`config.mk`:
```
export PLATFORM = ihp-sg13g2
export DESIGN_NAME = cluster_evt_reader_flat
export DESIGN_NICKNAME = d
export VERILOG_FILES = /design/src/rtl/cluster_evt_reader_if.sv /design/src/rtl/cluster_evt_reader.sv /design/src/flat_wrapper.sv
export SDC_FILE = /design/constraint.sdc
export NUM_CORES = 1
export LEC_CHECK = 0
export ABC_AREA = 0
export BUFFER_PORTS_ARGS = -buffer_cell sg13g2_buf_1
export CAP_MARGIN = 5
export CELL_PAD_IN_SITES_DETAIL_PLACEMENT = 0
export CELL_PAD_IN_SITES_GLOBAL_PLACEMENT = 1
export CORE_ASPECT_RATIO = 0.75
export CORE_MARGIN = 24
export CORE_UTILIZATION = 43
export CTS_CLUSTER_SIZE = 7
export DETAILED_ROUTE_END_ITERATION = 8
export PLACE_DENSITY_LB_ADDON = 0.1
export SYNTH_ARGS = -nofsm -noshare
export SYNTH_HDL_FRONTEND = slang
export SYNTH_SLANG_ARGS = --single-unit
export TNS_END_PERCENT = 50
```
`constraint.sdc`:
```
create_clock -name clk -period 1.64 [get_ports clk]
set_input_delay 0.328 -clock clk [delete_from_list [all_inputs] [get_ports clk]]
set_output_delay 0.328 -clock clk [all_outputs]
set_load 0.02 [all_outputs]
```
`src/rtl/cluster_evt_reader_if.sv`:
```
// Bus bundle for one cluster reader: FWFT FIFO head, sync-engine status and
// command, and the forwarded word stream toward the merge output stage.
// The reader binds the slave modport; the FIFO/engine/merge side binds master.
interface cluster_evt_reader_if #(
    parameter int DATA_WIDTH   = 65,
    parameter int EVT_HDR_BITS = 40,
    parameter int ERR_CNT_BITS = 16
);
    logic [DATA_WIDTH-1:0]   fifo_dout;
    logic                    fifo_empty;
    logic                    fifo_rd_en;
    logic [1:0]              evt_available;
    logic [EVT_HDR_BITS-1:0] evt_l0id;
    logic [1:0]              evt_ctrl;
    logic [DATA_WIDTH-1:0]   out_data;
    logic                    out_valid;
    logic                    out_ready;
    logic                    out_last;
    logic                    proto_err;
    logic [ERR_CNT_BITS-1:0] proto_err_cnt;

    modport slave (
        input  fifo_dout, fifo_empty, evt_ctrl, out_ready,
        output fifo_rd_en, evt_available, evt_l0id, out_data, out_valid,
               out_last, proto_err, proto_err_cnt
    );

    modport master (
        output fifo_dout, fifo_empty, evt_ctrl, out_ready,
        input  fifo_rd_en, evt_available, evt_l0id, out_data, out_valid,
               out_last, proto_err, proto_err_cnt
    );
endinterface

```
`src/rtl/cluster_evt_reader.sv`:
```
// Per-cluster event reader. Splits the FWFT cluster FIFO stream into event
// header / module / event footer segments, reports the segment type and the
// event L0ID to the sync engine, and executes the engine's WAIT/TX/DROP
// command word by word with zero latency.
//
// Module segments have no length field: a module word is the last one only
// when the word after it carries the control flag. To know that while the
// word is being handed out, the reader keeps the current module word in a
// one-word holding register and looks at the FIFO head as its successor.
// Header and footer segments are fixed length and are forwarded straight
// from the FIFO head.
//
// Optional build macro CLUSTER_EVT_READER_L0ID_CHECK_EN adds the sticky
// l0id_seq_err output and checks that consecutive headers carry L0ID+1.
module cluster_evt_reader #(
    parameter int DATA_WIDTH   = 65,
    parameter int EVT_HDR_BITS = 40,
    parameter int EHDR_WORDS   = 3,
    parameter int EFTR_WORDS   = 2,
    parameter int ERR_CNT_BITS = 16
) (
    input  logic                clk,
    input  logic                rst_n,
`ifdef CLUSTER_EVT_READER_L0ID_CHECK_EN
    output logic                l0id_seq_err,
`endif
    cluster_evt_reader_if.slave bus
);
    localparam int MAXW   = (EHDR_WORDS > EFTR_WORDS) ? EHDR_WORDS : EFTR_WORDS;
    localparam int WCNT_W = $clog2(MAXW + 1);

    localparam logic [7:0] MK_EHDR = 8'hAB;
    localparam logic [7:0] MK_MHDR = 8'h55;
    localparam logic [7:0] MK_EFTR = 8'hCD;

    localparam logic [1:0] CMD_TX   = 2'd1;
    localparam logic [1:0] CMD_DROP = 2'd2;

    localparam logic [1:0] AV_NONE = 2'd0;
    localparam logic [1:0] AV_HDR  = 2'd1;
    localparam logic [1:0] AV_MOD  = 2'd2;
    localparam logic [1:0] AV_FTR  = 2'd3;

    typedef enum logic [2:0] {
        S_SEEK = 3'd0,
        S_HDR  = 3'd1,
        S_MOD  = 3'd2,
        S_FTR  = 3'd3,
        S_GAP  = 3'd4
    } state_t;

    state_t                  state_q, state_d;
    logic [WCNT_W-1:0]       wcnt_q, wcnt_d;
    logic [DATA_WIDTH-1:0]   hld_q, hld_d;
    logic [EVT_HDR_BITS-1:0] l0id_q, l0id_d;
    logic                    err_q, err_d;
    logic [ERR_CNT_BITS-1:0] ecnt_q;

`ifdef CLUSTER_EVT_READER_L0ID_CHECK_EN
    logic                    have_prev_q, have_prev_d;
    logic                    seq_err_q, seq_err_d;
    logic [EVT_HDR_BITS-1:0] l0id_nxt;
    assign l0id_nxt = l0id_q + 1'b1;
`endif

    // Head word decode
    logic                    hd_flag;
    logic [7:0]              hd_mark;
    logic                    hd_ehdr, hd_mhdr, hd_eftr;
    logic [EVT_HDR_BITS-1:0] hd_l0id;
    logic                    hd_empty;

    assign hd_flag  = bus.fifo_dout[DATA_WIDTH-1];
    assign hd_mark  = bus.fifo_dout[DATA_WIDTH-2 -: 8];
    assign hd_ehdr  = hd_flag && (hd_mark == MK_EHDR);
    assign hd_mhdr  = hd_flag && (hd_mark == MK_MHDR);
    assign hd_eftr  = hd_flag && (hd_mark == MK_EFTR);
    assign hd_l0id  = bus.fifo_dout[EVT_HDR_BITS-1:0];
    assign hd_empty = bus.fifo_empty;

    // Command decode; code 3 behaves like WAIT
    logic is_tx, is_drop;
    assign is_tx   = (bus.evt_ctrl == CMD_TX);
    assign is_drop = (bus.evt_ctrl == CMD_DROP);

    // Segment length bookkeeping for fixed-length header/footer segments
    logic [WCNT_W-1:0] wcnt_inc, seg_len;
    logic              first_last;
    assign wcnt_inc   = wcnt_q + 1'b1;
    assign seg_len    = (state_q == S_FTR) ? WCNT_W'(EFTR_WORDS) : WCNT_W'(EHDR_WORDS);
    assign first_last = hd_ehdr ? (EHDR_WORDS == 1) : (EFTR_WORDS == 1);

    logic [1:0] avail;
    logic       rd_en, oval, olast, seg_last, mod_done;

    // Segment parser and command execution: next state plus the zero-latency handshake
    always_comb begin
        state_d  = state_q;
        wcnt_d   = wcnt_q;
        hld_d    = hld_q;
        l0id_d   = l0id_q;
        err_d    = 1'b0;
        avail    = AV_NONE;
        rd_en    = 1'b0;
        oval     = 1'b0;
        olast    = 1'b0;
        seg_last = 1'b0;
        mod_done = 1'b0;
`ifdef CLUSTER_EVT_READER_L0ID_CHECK_EN
        have_prev_d = have_prev_q;
        seq_err_d   = seq_err_q;
`endif
        if (rst_n) begin
            case (state_q)
                S_SEEK: begin
                    if (!hd_empty) begin
                        if (hd_ehdr || hd_eftr) begin
                            avail    = hd_ehdr ? AV_HDR : AV_FTR;
                            seg_last = first_last;
                            oval     = is_tx;
                            olast    = is_tx && seg_last;
                            rd_en    = is_tx ? bus.out_ready : is_drop;
                            if (rd_en) begin
                                wcnt_d  = WCNT_W'(1);
                                state_d = seg_last ? S_GAP : (hd_ehdr ? S_HDR : S_FTR);
                                if (hd_ehdr) begin
                                    l0id_d = hd_l0id;
                                    if (hd_l0id == '0) err_d = 1'b1;
`ifdef CLUSTER_EVT_READER_L0ID_CHECK_EN
                                    if (have_prev_q && (hd_l0id != l0id_nxt)) begin
                                        seq_err_d = 1'b1;
                                        err_d     = 1'b1;
                                    end
                                    have_prev_d = 1'b1;
`endif
                                end
                            end
                        end else if (hd_mhdr) begin
                            // Module header moves into the holding register; it is
                            // handed out once its successor is visible.
                            avail = AV_MOD;
                            rd_en = is_tx || is_drop;
                            if (rd_en) begin
                                hld_d   = bus.fifo_dout;
                                state_d = S_MOD;
                            end
                        end else begin
                            // Stray DATA or unknown control word outside any segment
                            rd_en = 1'b1;
                            err_d = 1'b1;
                        end
                    end
                end
                S_HDR, S_FTR: begin
                    avail = (state_q == S_HDR) ? AV_HDR : AV_FTR;
                    if (!hd_empty) begin
                        if (hd_flag) begin
                            // Segment cut short by a control word; leave it at the head
                            err_d   = 1'b1;
                            state_d = S_GAP;
                        end else begin
                            seg_last = (wcnt_inc == seg_len);
                            oval     = is_tx;
                            olast    = is_tx && seg_last;
                            rd_en    = is_tx ? bus.out_ready : is_drop;
                            if (rd_en) begin
                                wcnt_d = wcnt_inc;
                                if (seg_last) state_d = S_GAP;
                            end
                        end
                    end
                end
                S_MOD: begin
                    avail = AV_MOD;
                    // The held word's fate needs its successor, so an empty head waits
                    if (!hd_empty) begin
                        oval     = is_tx;
                        olast    = is_tx && hd_flag;
                        mod_done = is_tx ? bus.out_ready : is_drop;
                        if (mod_done) begin
                            if (hd_flag) begin
                                state_d = S_GAP;
                            end else begin
                                rd_en = 1'b1;
                                hld_d = bus.fifo_dout;
                            end
                        end
                    end
                end
                S_GAP: begin
                    state_d = S_SEEK;
                end
                default: begin
                    state_d = S_SEEK;
                end
            endcase
        end
    end

    // State, counters, L0ID and the registered error pulse/count
    always_ff @(posedge clk) begin
        if (!rst_n) begin
            state_q <= S_SEEK;
            wcnt_q  <= '0;
            hld_q   <= '0;
            l0id_q  <= '0;
            err_q   <= 1'b0;
            ecnt_q  <= '0;
`ifdef CLUSTER_EVT_READER_L0ID_CHECK_EN
            have_prev_q <= 1'b0;
            seq_err_q   <= 1'b0;
`endif
        end else begin
            state_q <= state_d;
            wcnt_q  <= wcnt_d;
            hld_q   <= hld_d;
            l0id_q  <= l0id_d;
            err_q   <= err_d;
            if (err_d && (ecnt_q != '1)) ecnt_q <= ecnt_q + 1'b1;
`ifdef CLUSTER_EVT_READER_L0ID_CHECK_EN
            have_prev_q <= have_prev_d;
            seq_err_q   <= seq_err_d;
`endif
        end
    end

    assign bus.fifo_rd_en    = rd_en;
    assign bus.evt_available = avail;
    assign bus.evt_l0id      = l0id_q;
    assign bus.out_valid     = oval;
    assign bus.out_last      = olast;
    assign bus.out_data      = (state_q == S_MOD) ? hld_q : bus.fifo_dout;
    assign bus.proto_err     = err_q;
    assign bus.proto_err_cnt = ecnt_q;
`ifdef CLUSTER_EVT_READER_L0ID_CHECK_EN
    assign l0id_seq_err      = seq_err_q;
`endif
endmodule

```
`src/flat_wrapper.sv`:
```
// flat-port wrapper written by rule: the top's interface ports become plain ports
module cluster_evt_reader_flat 
#(
    parameter int DATA_WIDTH   = 65,
    parameter int EVT_HDR_BITS = 40,
    parameter int EHDR_WORDS   = 3,
    parameter int EFTR_WORDS   = 2,
    parameter int ERR_CNT_BITS = 16
)
  (clk, rst_n, bus_fifo_dout, bus_fifo_empty, bus_evt_ctrl, bus_out_ready, bus_fifo_rd_en, bus_evt_available, bus_evt_l0id, bus_out_data, bus_out_valid, bus_out_last, bus_proto_err, bus_proto_err_cnt);
  cluster_evt_reader_if #(.DATA_WIDTH(DATA_WIDTH), .EVT_HDR_BITS(EVT_HDR_BITS), .ERR_CNT_BITS(ERR_CNT_BITS)) bus_i ();
  input  logic clk;
  input  logic rst_n;
  input wire logic [$bits(bus_i.fifo_dout)-1:0] bus_fifo_dout;
  input wire logic [$bits(bus_i.fifo_empty)-1:0] bus_fifo_empty;
  input wire logic [$bits(bus_i.evt_ctrl)-1:0] bus_evt_ctrl;
  input wire logic [$bits(bus_i.out_ready)-1:0] bus_out_ready;
  output wire logic [$bits(bus_i.fifo_rd_en)-1:0] bus_fifo_rd_en;
  output wire logic [$bits(bus_i.evt_available)-1:0] bus_evt_available;
  output wire logic [$bits(bus_i.evt_l0id)-1:0] bus_evt_l0id;
  output wire logic [$bits(bus_i.out_data)-1:0] bus_out_data;
  output wire logic [$bits(bus_i.out_valid)-1:0] bus_out_valid;
  output wire logic [$bits(bus_i.out_last)-1:0] bus_out_last;
  output wire logic [$bits(bus_i.proto_err)-1:0] bus_proto_err;
  output wire logic [$bits(bus_i.proto_err_cnt)-1:0] bus_proto_err_cnt;
  assign bus_i.fifo_dout = bus_fifo_dout;
  assign bus_i.fifo_empty = bus_fifo_empty;
  assign bus_i.evt_ctrl = bus_evt_ctrl;
  assign bus_i.out_ready = bus_out_ready;
  assign bus_fifo_rd_en = bus_i.fifo_rd_en;
  assign bus_evt_available = bus_i.evt_available;
  assign bus_evt_l0id = bus_i.evt_l0id;
  assign bus_out_data = bus_i.out_data;
  assign bus_out_valid = bus_i.out_valid;
  assign bus_out_last = bus_i.out_last;
  assign bus_proto_err = bus_i.proto_err;
  assign bus_proto_err_cnt = bus_i.proto_err_cnt;
  cluster_evt_reader #(.DATA_WIDTH(DATA_WIDTH), .EVT_HDR_BITS(EVT_HDR_BITS), .EHDR_WORDS(EHDR_WORDS), .EFTR_WORDS(EFTR_WORDS), .ERR_CNT_BITS(ERR_CNT_BITS)) u_core (.clk(clk), .rst_n(rst_n), .bus(bus_i));
endmodule
```
Yosys cells after proc, flatten, opt, wreduce, memory -nomap -nowiden
Index checks and enable logic that the tools add are counted.
{"block": "totals", "out_inout_bits": 127, "register_bits": 127}
{"block": "classes", "add_sub_neg": 2, "n_eq_ne": 28, "reduce_logical": 17, "mux": 71, "bitwise_logic": 1}
{"operator": "two-way mux 65 bit", "count": 8}
{"operator": "one-hot mux 65 bit (2 select lines)", "count": 1}
{"operator": "logical NOT 40 bit", "count": 1}
{"operator": "two-way mux 3 bit", "count": 12}
{"operator": "two-way mux 1 bit", "count": 30}
{"operator": "two-way mux 2 bit", "count": 13}
{"operator": "adder 16 x 1 -> 16 bit (second input constant)", "count": 1}
{"operator": "== test 8 bit (second input constant)", "count": 2}
{"operator": "inequality test 16 bit (second input constant)", "count": 1}
{"operator": "inequality test 2 bit (second input constant)", "count": 7}
{"operator": "inequality test 2 x 1 -> 1 bit (second input constant)", "count": 6}
{"operator": "AND reduction 10 bit", "count": 1}
{"operator": "one-hot mux 3 bit (3 select lines)", "count": 1}
{"operator": "== test 8 x 7 -> 1 bit (second input constant)", "count": 1}
{"operator": "AND reduction 8 bit", "count": 1}
{"operator": "AND reduction 7 bit", "count": 1}
{"operator": "== test 3 x 2 -> 1 bit (second input constant)", "count": 2}
{"operator": "logical AND 1 bit", "count": 6}
{"operator": "inequality test 3 x 1 -> 1 bit (second input constant)", "count": 2}
{"operator": "inequality test 3 x 2 -> 1 bit (second input constant)", "count": 2}
{"operator": "one-hot mux 1 bit (3 select lines)", "count": 2}
{"operator": "one-hot mux 2 bit (3 select lines)", "count": 1}
{"operator": "AND reduction 5 bit", "count": 1}
{"operator": "one-hot mux 1 bit (2 select lines)", "count": 2}
{"operator": "other kinds (12)", "count": 14}

Logic depth before layout (Yosys ltp)
Gate-level depths: netlist (run 1).
{"block": "depth", "word_depth": 9, "ltp_mapped": 10, "depth_no_buf": 7}

Least setup slack after synthesis (run 1)
No wires, ideal clock.
{"block": "synth_path", "kind": "input to output", "from": "in bus_fifo_dout[59]", "to": "out bus_out_valid", "arrival_ns": 1.135, "path_slack_ns": 0.177, "path_buffers": 0, "required_ns": 1.312, "cell_stages": 5, "path_cell_list": "nor2b_1 nand4_1 nor3_1 a21oi_1 nor3_1"}
{"block": "synth_between", "elab_chain_cells": 7, "elab_cells_between_ends": 9}
{"element": "start: declaration", "line_no": "flat_wrapper.sv:14", "text": "input wire logic [$bits(bus_i.fifo_dout)-1:0] bus_fifo_dout;"}
{"element": "== test 8 bit (on tied branches)", "line_no": "cluster_evt_reader.sv:75, cluster_evt_reader.sv:77"}
{"element": "logical AND 1 bit (on tied branches)", "line_no": "cluster_evt_reader.sv:75, cluster_evt_reader.sv:77"}
{"element": "logical OR 1 bit (*)", "line_no": "cluster_evt_reader.sv:117", "text": "if (hd_ehdr || hd_eftr) begin"}
{"element": "two-way mux 1 bit (*)", "line_no": "cluster_evt_reader.sv:117"}
{"element": "two-way mux 1 bit (*)", "line_no": "cluster_evt_reader.sv:116", "text": "if (!hd_empty) begin"}
{"element": "one-hot mux 1 bit (3 select lines) (*)", "line_no": "cluster_evt_reader.sv:114", "text": "case (state_q)"}
{"element": "two-way mux 1 bit (*)", "line_no": "cluster_evt_reader.sv:113", "text": "if (rst_n) begin"}
{"element": "end: declaration", "line_no": "flat_wrapper.sv:22", "text": "output wire logic [$bits(bus_i.out_valid)-1:0] bus_out_valid;"}
Every way passes the cells marked *; elsewhere a longest branch is shown, timed or not.

Worst setup path after layout (run 1)
{"block": "layout_path", "from": "reg u_core.state_q[2]", "to": "out bus_out_data[2]"}
{"block": "layout_between", "elab_chain_cells": 2}
{"element": "start: declaration", "line_no": "cluster_evt_reader.sv:52", "text": "state_t state_q, state_d;"}
{"element": "start signal: assignment", "line_no": "cluster_evt_reader.sv:214", "text": "state_q <= state_d;"}
{"element": "== test 3 x 2 -> 1 bit", "line_no": "cluster_evt_reader.sv:232", "text": "assign bus.out_data = (state_q == S_MOD) ? hld_q : bus.fifo_dout;"}
{"element": "two-way mux 65 bit", "line_no": "cluster_evt_reader.sv:232"}
{"element": "end: declaration", "line_no": "flat_wrapper.sv:21", "text": "output wire logic [$bits(bus_i.out_data)-1:0] bus_out_data;"}
Every way passes these cells.

==> summary.md, run 1 <==
| Metric | Value |
|---|---|
| Pwr/cell area | `approximately 470 nW/um^2` |
| Syn_area_per_cell | `approximately 18 sq um` |
| CP arrival | `approximately 1.3 ns` |
| Final core occ | `65.7%` |
| Fin crit share | `102%` |
| Clock root buffer | `buf_8` |
| N_diodes | `0` |
| Final setup margin | `-0.0313 ns` |
| Design area | `18,600 sq um` |
| Hold_buf cts | `0` |
| Fin. max-slew vios | `0` |
| Startpoint types | `flip-flop` |
| Iter 0 DRT Violations | `around 200` |
| Share of cells above drive strength 1 | `between 10% and 20%` |
| Pre-antenna DRT Iters | `4` |
| Die footprint | `around 48,000 sq um` |
| Worst skew pair latency | `~0.37 ns` |
| Post-Syn Area | `~12,000 sq um` |
| First-pass GRT wire length | `about 46 mm` |
| Clock Sinks | `127` |
| # port buffers | `between 150 and 200` |
| Top-Level Pins | `198` |
| Combinational power share | `roughly 5.6%` |
| Deepest clock path buffer count | `3` |
| Leakage power | `around 0.74 uW` |
| Routed vias/inst | `5.15` |
| Width of the die | `roughly 240 um` |
| Pins over their fanout limit | `1` |
| Sw power | `1460 uW` |
| Die Y | `between 150 and 200 um` |
| Routability Congestion | `approximately 0.55` |
| Fin. Hold Viols | `0` |
| Most common cell after layout, fill and taps aside | `buf_1` |
| Sequential Power Share | `a little under half` |
| Gate Count Post-Synth | `around 690` |
| Outcome | `complete, but fails checks` |
| Final WL | `30.4 mm` |
| Worst setup EP type | `output port` |
| Sequential area share after synthesis | `between 40% and 50%` |
| Vias in the first global route | `between 6,000 and 7,000` |
| Largest net degree at the start of global routing | `17` |
| DR WL/cell | `roughly 26 um` |
| Setup Skew | `0.00986 ns` |
| # DRC | `0` |
| CTS Buf Count | `slightly below 50` |
| Slew @ Worst Pin | `0.276 ns` |
| Clock power share | `46.4%` |
| Nets | `approximately 1,300` |
| YS warnings | `1` |
| FMAX | `between 500 and 600 MHz` |
| Worst VDD drop | `7.38 mV` |
| Minimum clock period | `approximately 1.7 ns` |
| Endpoints failing setup | `6` |
| Flops & latches, synth | `approximately 130` |
| Failing checks | `max-fanout violations, negative setup slack` |
| CTS H-tree depth | `5` |
| Starting Density | `44.2%` |
| Initial antenna violation count | `0` |
| Int Pwr | `7310 uW` |
| Max Cap Viol | `0` |
| Register clock-pin slew on the reported worst setup and hold paths | `0.02 ns` |
| Crit-path max FO | `8` |
| DP Wirelength | `between 20 and 25 mm` |
| Fin cells | `1,183` |
| DP Cell Count | `about 1,100` |
| Placed Area | `around 16,000 sq um` |
| Required @ worst endpoint | `between 1 and 1.5 ns` |
| Setup CP Type | `flip-flop to output port` |
| Num tapcells | `0` |
| Row Count | `38` |
| Global Route Usage Sum | `about 8.2%` |
| HP Class | `input pin to flip-flop` |
| Vias | `6,091` |
| CTS tree | `done` |
| RSZ-0062 raised after global routing | `yes` |
| Switching Fraction | `approximately 17%` |
| Commonest non-fill, non-tap cells in the layout | `buf_1 (246), mux2_1 (134), tiehi (127)` |
| Area Overhead vs Synth | `48.8%` |
| Core ar. | `28,300 sq um` |
| Routed Antenna Nets | `0` |
| Setup Total Neg Slack | `-0.0948 ns` |
| Count of unique library cells instantiated by Yosys | `29` |
| Total grt overflow | `0` |
| Max-slew headroom | `between 80% and 90%` |
metal layers:
layer / wire [um] / global-route usage, %
Metal2: 16100 / 19.1
Metal3: 14100 / 14.3
Metal4: 220 / 0
Metal5: 0 / 0
final timing paths:
kind	start	slack, ns	cells after the start	to
max reg2reg	u_core.state_q[0]$_SDFFE_PN0P_	0.12	12	u_core.bus.evt_l0id[5]$_SDFFE_PN0P_
min reg2reg	u_core.bus.evt_l0id[10]$_SDFFE_PN0P_	0.29	2	u_core.bus.evt_l0id[10]$_SDFFE_PN0P_
max	u_core.state_q[2]$_SDFFE_PN0P_	-0.03	9	bus_out_data[2]
min	bus_fifo_dout[45]	0.22	3	u_core.hld_q[45]$_SDFFE_PN0P_
worst max-delay path, cell delays in order (launching register included):
cell      delay (ns)
dfrbpq_2        0.19
buf_2           0.08
inv_2           0.03
nand3_1         0.07
buf_4           0.11
buf_16          0.09
buf_16          0.08
buf_16          0.07
mux2_1          0.16
buf_8           0.09
cell type report:
cell class,count,area [sq um]
clock buffer,49,1500
inverter,16,92.5
sequential,127,6230
timing repair buffer,362,3960
tie,127,922
fill,1436,9680
clock inverter,1,5.44
multi-input combinational,501,5870
flip-flops by register name (all words and copies together), names as in the netlist:
name	flops
u_core.hld_q	65
u_core.wcnt_q	2
u_core.state_q	3
u_core.bus.proto_err	1
u_core.bus.evt_l0id	40
u_core.bus.proto_err_cnt	16
stage by stage:
stage,worst slack (ns),hold WS (ns),total power [uW]
3_5_place_dp,-0.325,0.290,4640
6_report,-0.0313,0.224,8780
5_1_grt,-0.127,0.189,9030
4_1_cts,-0.0728,0.197,8760
2_1_floorplan,0.177,0.277,4430
3_3_place_gp,-0.320,0.289,4640
power by group through the flow:
stage	clock [uW]	combinational (uW)	sequential, uW
final	4080	494	4210
after global routing	4280	540	4210
after CTS	4120	434	4210
after detailed placement	0	399	4240
after global placement	0	399	4240
after floorplan	0	190	4240
cells in the mapped netlist:
master,instances,area [sq um]
nand4_1,15,163
nor2_1,28,203
o21ai_1,11,99.8
or2_1,3,27.2
nor2_2,1,10.9
and4_2,1,16.3
buf_1,36,261
and3_2,1,12.7
nor2b_1,4,36.3
a22oi_1,4,43.4
buf_4,5,72.6
mux2_1,138,2500
tiehi,1,7.26
a21o_1,2,25.4
and3_1,5,63.5
nand2_1,54,392
and2_1,80,726
buf_2,7,63.5
nor3_1,12,109
nor4_1,14,152
nor4_2,1,21.8
nand2b_1,46,417
a221oi_1,1,14.5
nand3_1,13,118
nand3b_1,1,12.7
a21oi_1,64,581
dfrbpq_1,127,6220
inv_1,16,87.1
and4_1,2,29.0
kinds of logic after synthesis:
logic type	synth area share, %
AOI/OAI and AO/OA	6.11
buffers and inverters	3.88
DFF	49.8
muxes	20.0
other	0.0581
and+or+nand+nor	20.1
repair_timing:
action / 4_1_cts / 5_1_grt
pin swaps: 7 / 8
endpoints found under the setup margin: 77 / 127
hold endpoints to repair: 0 / 0
resized for setup: 116 / 58
setup buffers: 8 / 3
Power figures use the tool's default switching activity.
==> run 2: changes to the inputs <==
--- a/config.mk
+++ b/config.mk
@@ -15,6 +15,7 @@
 export CORE_UTILIZATION = 43
 export CTS_CLUSTER_SIZE = 7
 export DETAILED_ROUTE_END_ITERATION = 8
+export GPL_TIMING_DRIVEN = 0
 export PLACE_DENSITY_LB_ADDON = 0.1
 export SYNTH_ARGS = -nofsm -noshare
 export SYNTH_HDL_FRONTEND = slang
==> run 2 against run 1 <==
Critical endpoint is now bus_out_data[31]; design area fell by 2.7%; wire length rose by 6.0%; combinational power fell by 5.7%; highest routed layer unchanged; power fell by 0.38%; sequential share of layout area rose by 0.92 points; clock power barely moved; fmax fell by 1.5%; the flow still finishes with violations (max-fanout violations, negative setup slack).
==> summary.md, run 2 (same netlist as run 1, synthesis figures left out) <==
| Metric | Value |
|---|---|
| Worst setup EP type | `output port` |
| Wire length on Metal2 | `17.1 mm (+6.2%)` |
| Num tapcells | `0 (unchanged)` |
| Hold_buf cts | `0 (unchanged)` |
| Fin. Hold Viols | `0 (unchanged)` |
| Setup Skew | `0.0246 ns (+0.0147 ns)` |
| First-pass GRT wire length | `47.4 mm (+3.2%)` |
| Share of cells above drive strength 1 | `16.8% (+0.47 points)` |
| Slowest cell on the critical path | `dfrbpq_2` |
| Startpoint types | `flip-flop` |
| # port buffers | `195 (-1.0%)` |
| HP Class | `input pin to flip-flop` |
| Minimum clock period | `1.70 ns (+0.0262 ns)` |
| Fin crit share | `104% (+1.6 points)` |
| Register area | `6230 sq um (unchanged)` |
| Iter 0 DRT Violations | `279 (+42%)` |
| Fill count | `1,439 (+0.21%)` |
| Leakage power | `0.766 uW (+3.3%)` |
| Max-slew headroom | `88.4% (-0.56 points)` |
| Routed vias/inst | `5.45 (+5.8%)` |
| Worst skew pair latency | `0.38 ns (about the same)` |
| Required @ worst endpoint | `1.31 ns (about the same)` |
| Most common cell after layout, fill and taps aside | `buf_1` |
| Worst-path cell chain | `inv_8 > nand3_1 > buf_4 > buf_8 > buf_16 > buf_16 > buf_16 > mux2_1 > buf_8` |
| CTS H-tree depth | `5 (unchanged)` |
| Multi-input gate area | `5900 sq um (+0.40%)` |
| Routability Congestion | `0.551 (-0.27%)` |
| Slew @ Worst Pin | `0.290 ns (+0.0140 ns)` |
| CTS Buf Count | `49 (unchanged)` |
| Setup CP Type | `flip-flop to output port` |
| Area Overhead vs Synth | `44.8%` |
| Starting Density | `44.2% (unchanged)` |
| Tot Pwr | `8740 uW (-0.38%)` |
| RSZ-0062 raised after global routing | `yes` |
| R2R setup slack | `0.01 ns (-0.11 ns)` |
| Endpoints failing setup | `51 (+45)` |
| Core ar. | `28,300 sq um (unchanged)` |
| Commonest non-fill, non-tap cells in the layout | `buf_1 (192), mux2_1 (137), tiehi (127)` |
| Vias in the first global route | `6,558 (-1.6%)` |
| Pins over their fanout limit | `1 (unchanged)` |
| Final core occ | `64.0% (-1.8 points)` |
| Top reg by flops | `u_core.hld_q` |
| Nets | `1,198 (-4.5%)` |
| Clock root buffer | `buf_8` |
| Max Cap Viol | `0 (unchanged)` |
| Width of the die | `245 um (unchanged)` |
| N_diodes | `0 (unchanged)` |
| CP arrival | `1.37 ns (+0.03 ns)` |
| CTS tree | `done` |
| Pwr/cell area | `483 nW/um^2 (+2.4%)` |
| Crit-path max FO | `8 (unchanged)` |
| Fin cells | `1,126 (-4.8%)` |
| # DRC | `0 (unchanged)` |
| WHS | `0.169 ns (-0.0546 ns)` |
| Failing checks | `max-fanout violations, negative setup slack` |
| Final WL | `32.2 mm (+6.0%)` |
| Metal4 Wirelength | `217 um (-1.4%)` |
| CP max stage delay | `0.22 ns (+0.03 ns)` |
| Worst VDD drop | `11.8 mV (+60%)` |
| Row Count | `38 (unchanged)` |
| Die Y | `196 um (unchanged)` |
| Deepest clock path buffer count | `3 (unchanged)` |
| Initial antenna violation count | `0 (unchanged)` |
| Metal3 wire length | `14.9 mm (+5.9%)` |
| Routed Antenna Nets | `0 (unchanged)` |
| Die footprint | `47,900 sq um (unchanged)` |
| Global Route Usage Sum | `8.69% (+0.48 points)` |
| Register clock-pin slew on the reported worst setup and hold paths | `0.03 ns (about the same)` |
| Largest net degree at the start of global routing | `17 (unchanged)` |
| Top-Level Pins | `198 (unchanged)` |
| Setup Total Neg Slack | `-1.66 ns (-1.56 ns)` |
| Total grt overflow | `0 (unchanged)` |
| DR WL/cell | `28.6 um (+11%)` |
| Fin. max-slew vios | `0 (unchanged)` |
| Outcome | `complete, but fails checks` |
| DP Cell Count | `1,057 (-6.0%)` |
| Clock Sinks | `127 (unchanged)` |
| FMAX | `589 MHz (-1.5%)` |
| Pre-antenna DRT Iters | `5 (+1)` |
| DP Wirelength | `24.9 mm (+3.2%)` |
| Largest register FFs | `65 (unchanged)` |
| Vias | `6,134 (+0.71%)` |
| CP most frequent cell | `buf_16` |
| Final setup margin | `-0.0575 ns (-0.0262 ns)` |
==> run 2: changes by cell type in the layout (fill, tap and decap cells not counted), sizes merged <==
cell and change:
buf -57
==> run 2: worst paths after layout <==
kind | from | end | cells after the start
max | u_core.state_q[0]$_SDFFE_PN0P_ | bus_out_data[31] | 9
min | bus_fifo_dout[15] | u_core.bus.evt_l0id[15]$_SDFFE_PN0P_ | 3
max reg2reg | u_core.state_q[1]$_SDFFE_PN0P_ | u_core.hld_q[22]$_SDFFE_PN0P_ | 12
min reg2reg | u_core.hld_q[56]$_SDFFE_PN0P_ | u_core.hld_q[56]$_SDFFE_PN0P_ | 2
==> run 2: critical path, delay by kind of cell, from the launching register on <==
kind	cells	cell delay, ns
flip-flops	1	0.22
buffers and inverters	7	0.55
AND/OR/NAND/NOR	1	0.08
multiplexers	1	0.16
==> run 2: routing by layer <==
metal	vias up	share of wire [%]	track usage, %
Metal5	-	0	0
Metal4	0	0.67	0
Metal3	38	46	15.0
Metal2	2856	53	20.3
Metal1	3240	-	-
==> run 2: through the flow <==
step | setup slack [ns] | instance area (sq um)
finish | -0.0575 | 18100
global route | -0.113 | 18100
CTS | -0.132 | 17700
detailed placement | -0.603 | 15100
global placement | -0.281 | 14800
floorplan | 0.177 | 13400
==> run 2: timing repair <==
| action | CTS | global route |
|---|---|---|
| pin swaps | 6 | 16 |
| gates resized for setup | 156 | 56 |
| setup buffers | 9 | 13 |
| setup endpoints to repair | 141 | 139 |
==> run 2: final cells by class <==
type / count / share of cell area, %
multi-input cells: 501 / 32.6
inverters: 16 / 0.642
clock inverters: 1 / 0.0301
repair buffers: 259 / 15.8
tie cells: 127 / 5.10
clock buffers: 49 / 8.32
flip-flops and latches: 127 / 34.4
plain buffers: 46 / 3.07
==> run 2: power breakdown <==
part | internal (uW) | switching (uW)
logic | 195 | 271
clock network | 2890 | 1180
registers | 4210 | 3.45
total | 7290 | 1450
==> run 3: changes to the inputs <==
--- a/config.mk
+++ b/config.mk
@@ -7,16 +7,16 @@
 export LEC_CHECK = 0
 export ABC_AREA = 0
 export BUFFER_PORTS_ARGS = -buffer_cell sg13g2_buf_1
-export CAP_MARGIN = 5
 export CELL_PAD_IN_SITES_DETAIL_PLACEMENT = 0
 export CELL_PAD_IN_SITES_GLOBAL_PLACEMENT = 1
 export CORE_ASPECT_RATIO = 0.75
 export CORE_MARGIN = 24
-export CORE_UTILIZATION = 43
+export CORE_UTILIZATION = 39
 export CTS_CLUSTER_SIZE = 7
 export DETAILED_ROUTE_END_ITERATION = 8
 export GPL_TIMING_DRIVEN = 0
 export PLACE_DENSITY_LB_ADDON = 0.1
+export RECOVER_POWER = 100
 export SYNTH_ARGS = -nofsm -noshare
 export SYNTH_HDL_FRONTEND = slang
 export SYNTH_SLANG_ARGS = --single-unit
==> constraint.sdc (replaced) <==
create_clock -name clk -period 1.5 [get_ports clk]
set_input_delay 0.3 -clock clk [delete_from_list [all_inputs] [get_ports clk]]
set_output_delay 0.3 -clock clk [all_outputs]
set_load 0.02 [all_outputs]
==> run 3 against run 2 <==
The flow still finishes with violations (max-fanout violations, negative setup slack); final cell count rose by 1.3%; register-to-register slack got worse by 0.11 ns; count of clock-buffer cells in the layout did not move; via count fell by 1.7%; critical endpoint is now bus_out_data[12]; non-clock buffer count rose by 15; sequential power rose by 9.3%; wire length rose by 1.7%; power rose by 10%; clock skew fell by 0.0073 ns; design area rose by 4.4%; die area rose by 8.0%; combinational power rose by 19%.
==> summary.md, run 3 (same netlist as run 1, synthesis figures left out) <==
| Metric | Value |
|---|---|
| Outcome | `complete, but fails checks` |
| Failing checks | `max-fanout violations, negative setup slack` |
| # port buffers | `195 (unchanged)` |
| Clock Sinks | `127 (unchanged)` |
| Setup CP Type | `flip-flop to output port` |
| CTS Buf Count | `49 (unchanged)` |
| N_diodes | `0 (unchanged)` |
| DP Wirelength | `25.8 mm (+3.4%)` |
| Max-slew headroom | `85.5% (-2.9 points)` |
| Core ar. | `31,200 sq um (+10%)` |
| Fin crit share | `113%` |
| Placed Area | `15,100 sq um (unchanged)` |
| HP Class | `input pin to flip-flop` |
| Metal3 Resource Use GR | `14.6% (-0.35 points)` |
| First-pass GRT wire length | `47.7 mm (+0.49%)` |
| Routed vias/inst | `5.29 (-3.0%)` |
| Share of cells above drive strength 1 | `18.6% (+1.8 points)` |
| Register clock-pin slew on the reported worst setup and hold paths | `0.02 ns (about the same)` |
| Die Y | `203 um (+3.8%)` |
| Final setup margin | `-0.197 ns (-0.139 ns)` |
| GR Layer Usage Metal4 | `0% (unchanged)` |
| Largest register FFs | `65 (unchanged)` |
| Most common cell after layout, fill and taps aside | `buf_1` |
| Fin. max-slew vios | `0 (unchanged)` |
| Pre-antenna DRT Iters | `6 (+1)` |
| Initial antenna violation count | `0 (unchanged)` |
| Worst VDD drop | `12.8 mV (+8.3%)` |
| Die footprint | `51,700 sq um (+8.0%)` |
| Largest net degree at the start of global routing | `17 (unchanged)` |
| Tot Pwr | `9620 uW (+10%)` |
| Pwr/cell area | `510 nW/um^2 (+5.5%)` |
| CP arrival | `1.40 ns (+0.03 ns)` |
| Width of the die | `255 um (+4.0%)` |
| Starting Density | `40.0% (-4.2 points)` |
| Routing usage on Metal2 | `18.5% (-1.8 points)` |
| Top-Level Pins | `198 (unchanged)` |
| Num tapcells | `0 (unchanged)` |
| FMAX | `between 500 and 600 MHz` |
| Final WL | `32.7 mm (+1.7%)` |
| Worst skew pair latency | `0.38 ns (about the same)` |
| Fill count | `1,659 (+15%)` |
| Design area | `18,900 sq um (+4.4%)` |
| Setup Skew | `0.0173 ns (-0.00727 ns)` |
| Commonest non-fill, non-tap cells in the layout | `buf_1 (188), mux2_1 (136), tiehi (127)` |
| Vias | `6,031 (-1.7%)` |
| Area Overhead vs Synth | `51.1%` |
| Row Count | `40 (+5.3%)` |
| # DRC | `0 (unchanged)` |
| Total grt overflow | `0 (unchanged)` |
| Vias in the first global route | `6,592 (+0.52%)` |
| Busiest grt layer | `Metal2` |
| Routability Congestion | `0.553 (+0.36%)` |
| RSZ-0062 raised after global routing | `yes` |
| Required @ worst endpoint | `1.20 ns (-0.11 ns)` |
| Startpoint types | `flip-flop` |
| Pins over their fanout limit | `1 (unchanged)` |
| DR WL/cell | `28.7 um (+0.39%)` |
| Worst setup EP type | `output port` |
| CTS H-tree depth | `5 (unchanged)` |
| CTS tree | `done` |
| Setup Total Neg Slack | `-12.94 ns (-11.29 ns)` |
| Final core occ | `60.5% (-3.5 points)` |
| Minimum clock period | `about 1.7 ns` |
| DP Cell Count | `1,057 (unchanged)` |
| Routed Antenna Nets | `0 (unchanged)` |
| Deepest clock path buffer count | `3 (unchanged)` |
| Global Route Usage Sum | `8.20% (-0.49 points)` |
| Iter 0 DRT Violations | `161 (-42%)` |
| Nets | `1,213 (+1.3%)` |
| Top reg by flops | `u_core.hld_q` |
| Crit-path max FO | `8 (unchanged)` |
| Max Cap Viol | `0 (unchanged)` |
| Fin. Hold Viols | `0 (unchanged)` |
| Clock root buffer | `buf_8` |
| Leakage power | `0.915 uW (+19%)` |
| Slew @ Worst Pin | `0.364 ns (+0.0732 ns)` |
| Fin cells | `1,141 (+1.3%)` |
| Endpoints failing setup | `130 (+150%)` |
==> run 3: cell count changes in the layout (fill, tap and decap cells not counted), moves of 4 or more <==
cell / change
buf_8: +29
buf_16: +6
buf_1: -4
buf_2: -17
==> run 3: through the flow <==
step                      setup slack [ns]  hold slack [ns]
after floorplan                     0.0608            0.277
after global placement              -0.455            0.289
after detailed placement            -0.756            0.294
after CTS                           -0.226            0.110
after global routing                -0.271           0.0695
final                               -0.197            0.130
==> run 3: final cells by class <==
class	count	area (sq um)	area share, %
clock buffer	49	1500	7.97
timing repair buffer	276	3650	19.4
sequential	127	6230	33.0
multi-input combinational	501	5900	31.3
tie	127	922	4.88
buffer	44	550	2.91
clock inverter	1	5.44	0.0288
inverter	16	109	0.577
==> run 3: worst max-delay path, cell delays in order, from the launching register on <==
cell and delay (ns):
dfrbpq_2 0.19, buf_8 0.09, inv_8 0.02, nand3_1 0.08
buf_4 0.10, buf_4 0.08, buf_8 0.07, buf_8 0.07
buf_16 0.08, mux2_1 0.16, buf_8 0.09
==> run 3: routing by layer <==
layer | up-vias | wire length (um)
Metal1 | 3267 | -
Metal2 | 2715 | 16800
Metal3 | 49 | 15700
Metal4 | 0 | 185
Metal5 | - | 0
==> run 3: worst paths after layout <==
kind                                   from                                    to  slack (ns)  cells past startpoint
min reg2reg   u_core.hld_q[59]$_SDFFE_PN0P_         u_core.hld_q[59]$_SDFFE_PN0P_        0.30                      2
max          u_core.state_q[0]$_SDFFE_PN0P_                      bus_out_data[12]       -0.20                     10
min                       bus_fifo_dout[32]  u_core.bus.evt_l0id[32]$_SDFFE_PN0P_        0.13                      3
max reg2reg  u_core.state_q[1]$_SDFFE_PN0P_         u_core.hld_q[53]$_SDFFE_PN0P_       -0.10                     12
==> run 3: repair_timing <==
item | CTS | global route
pin swaps | 18 | 16
hold endpoints to repair | 0 | 0
hold buffers | 0 | 0
endpoints found under the setup margin | 183 | 165
gates resized for setup | 226 | 78
setup buffers | 13 | 27
==> run 3: report_power, final <==
| group | total [uW] | switching (uW) | internal (uW) |
|---|---|---|---|
| clock network | 4460 | 1300 | 3160 |
| registers | 4600 | 4.11 | 4600 |
| logic | 556 | 301 | 255 |
| total | 9620 | 1610 | 8010 |
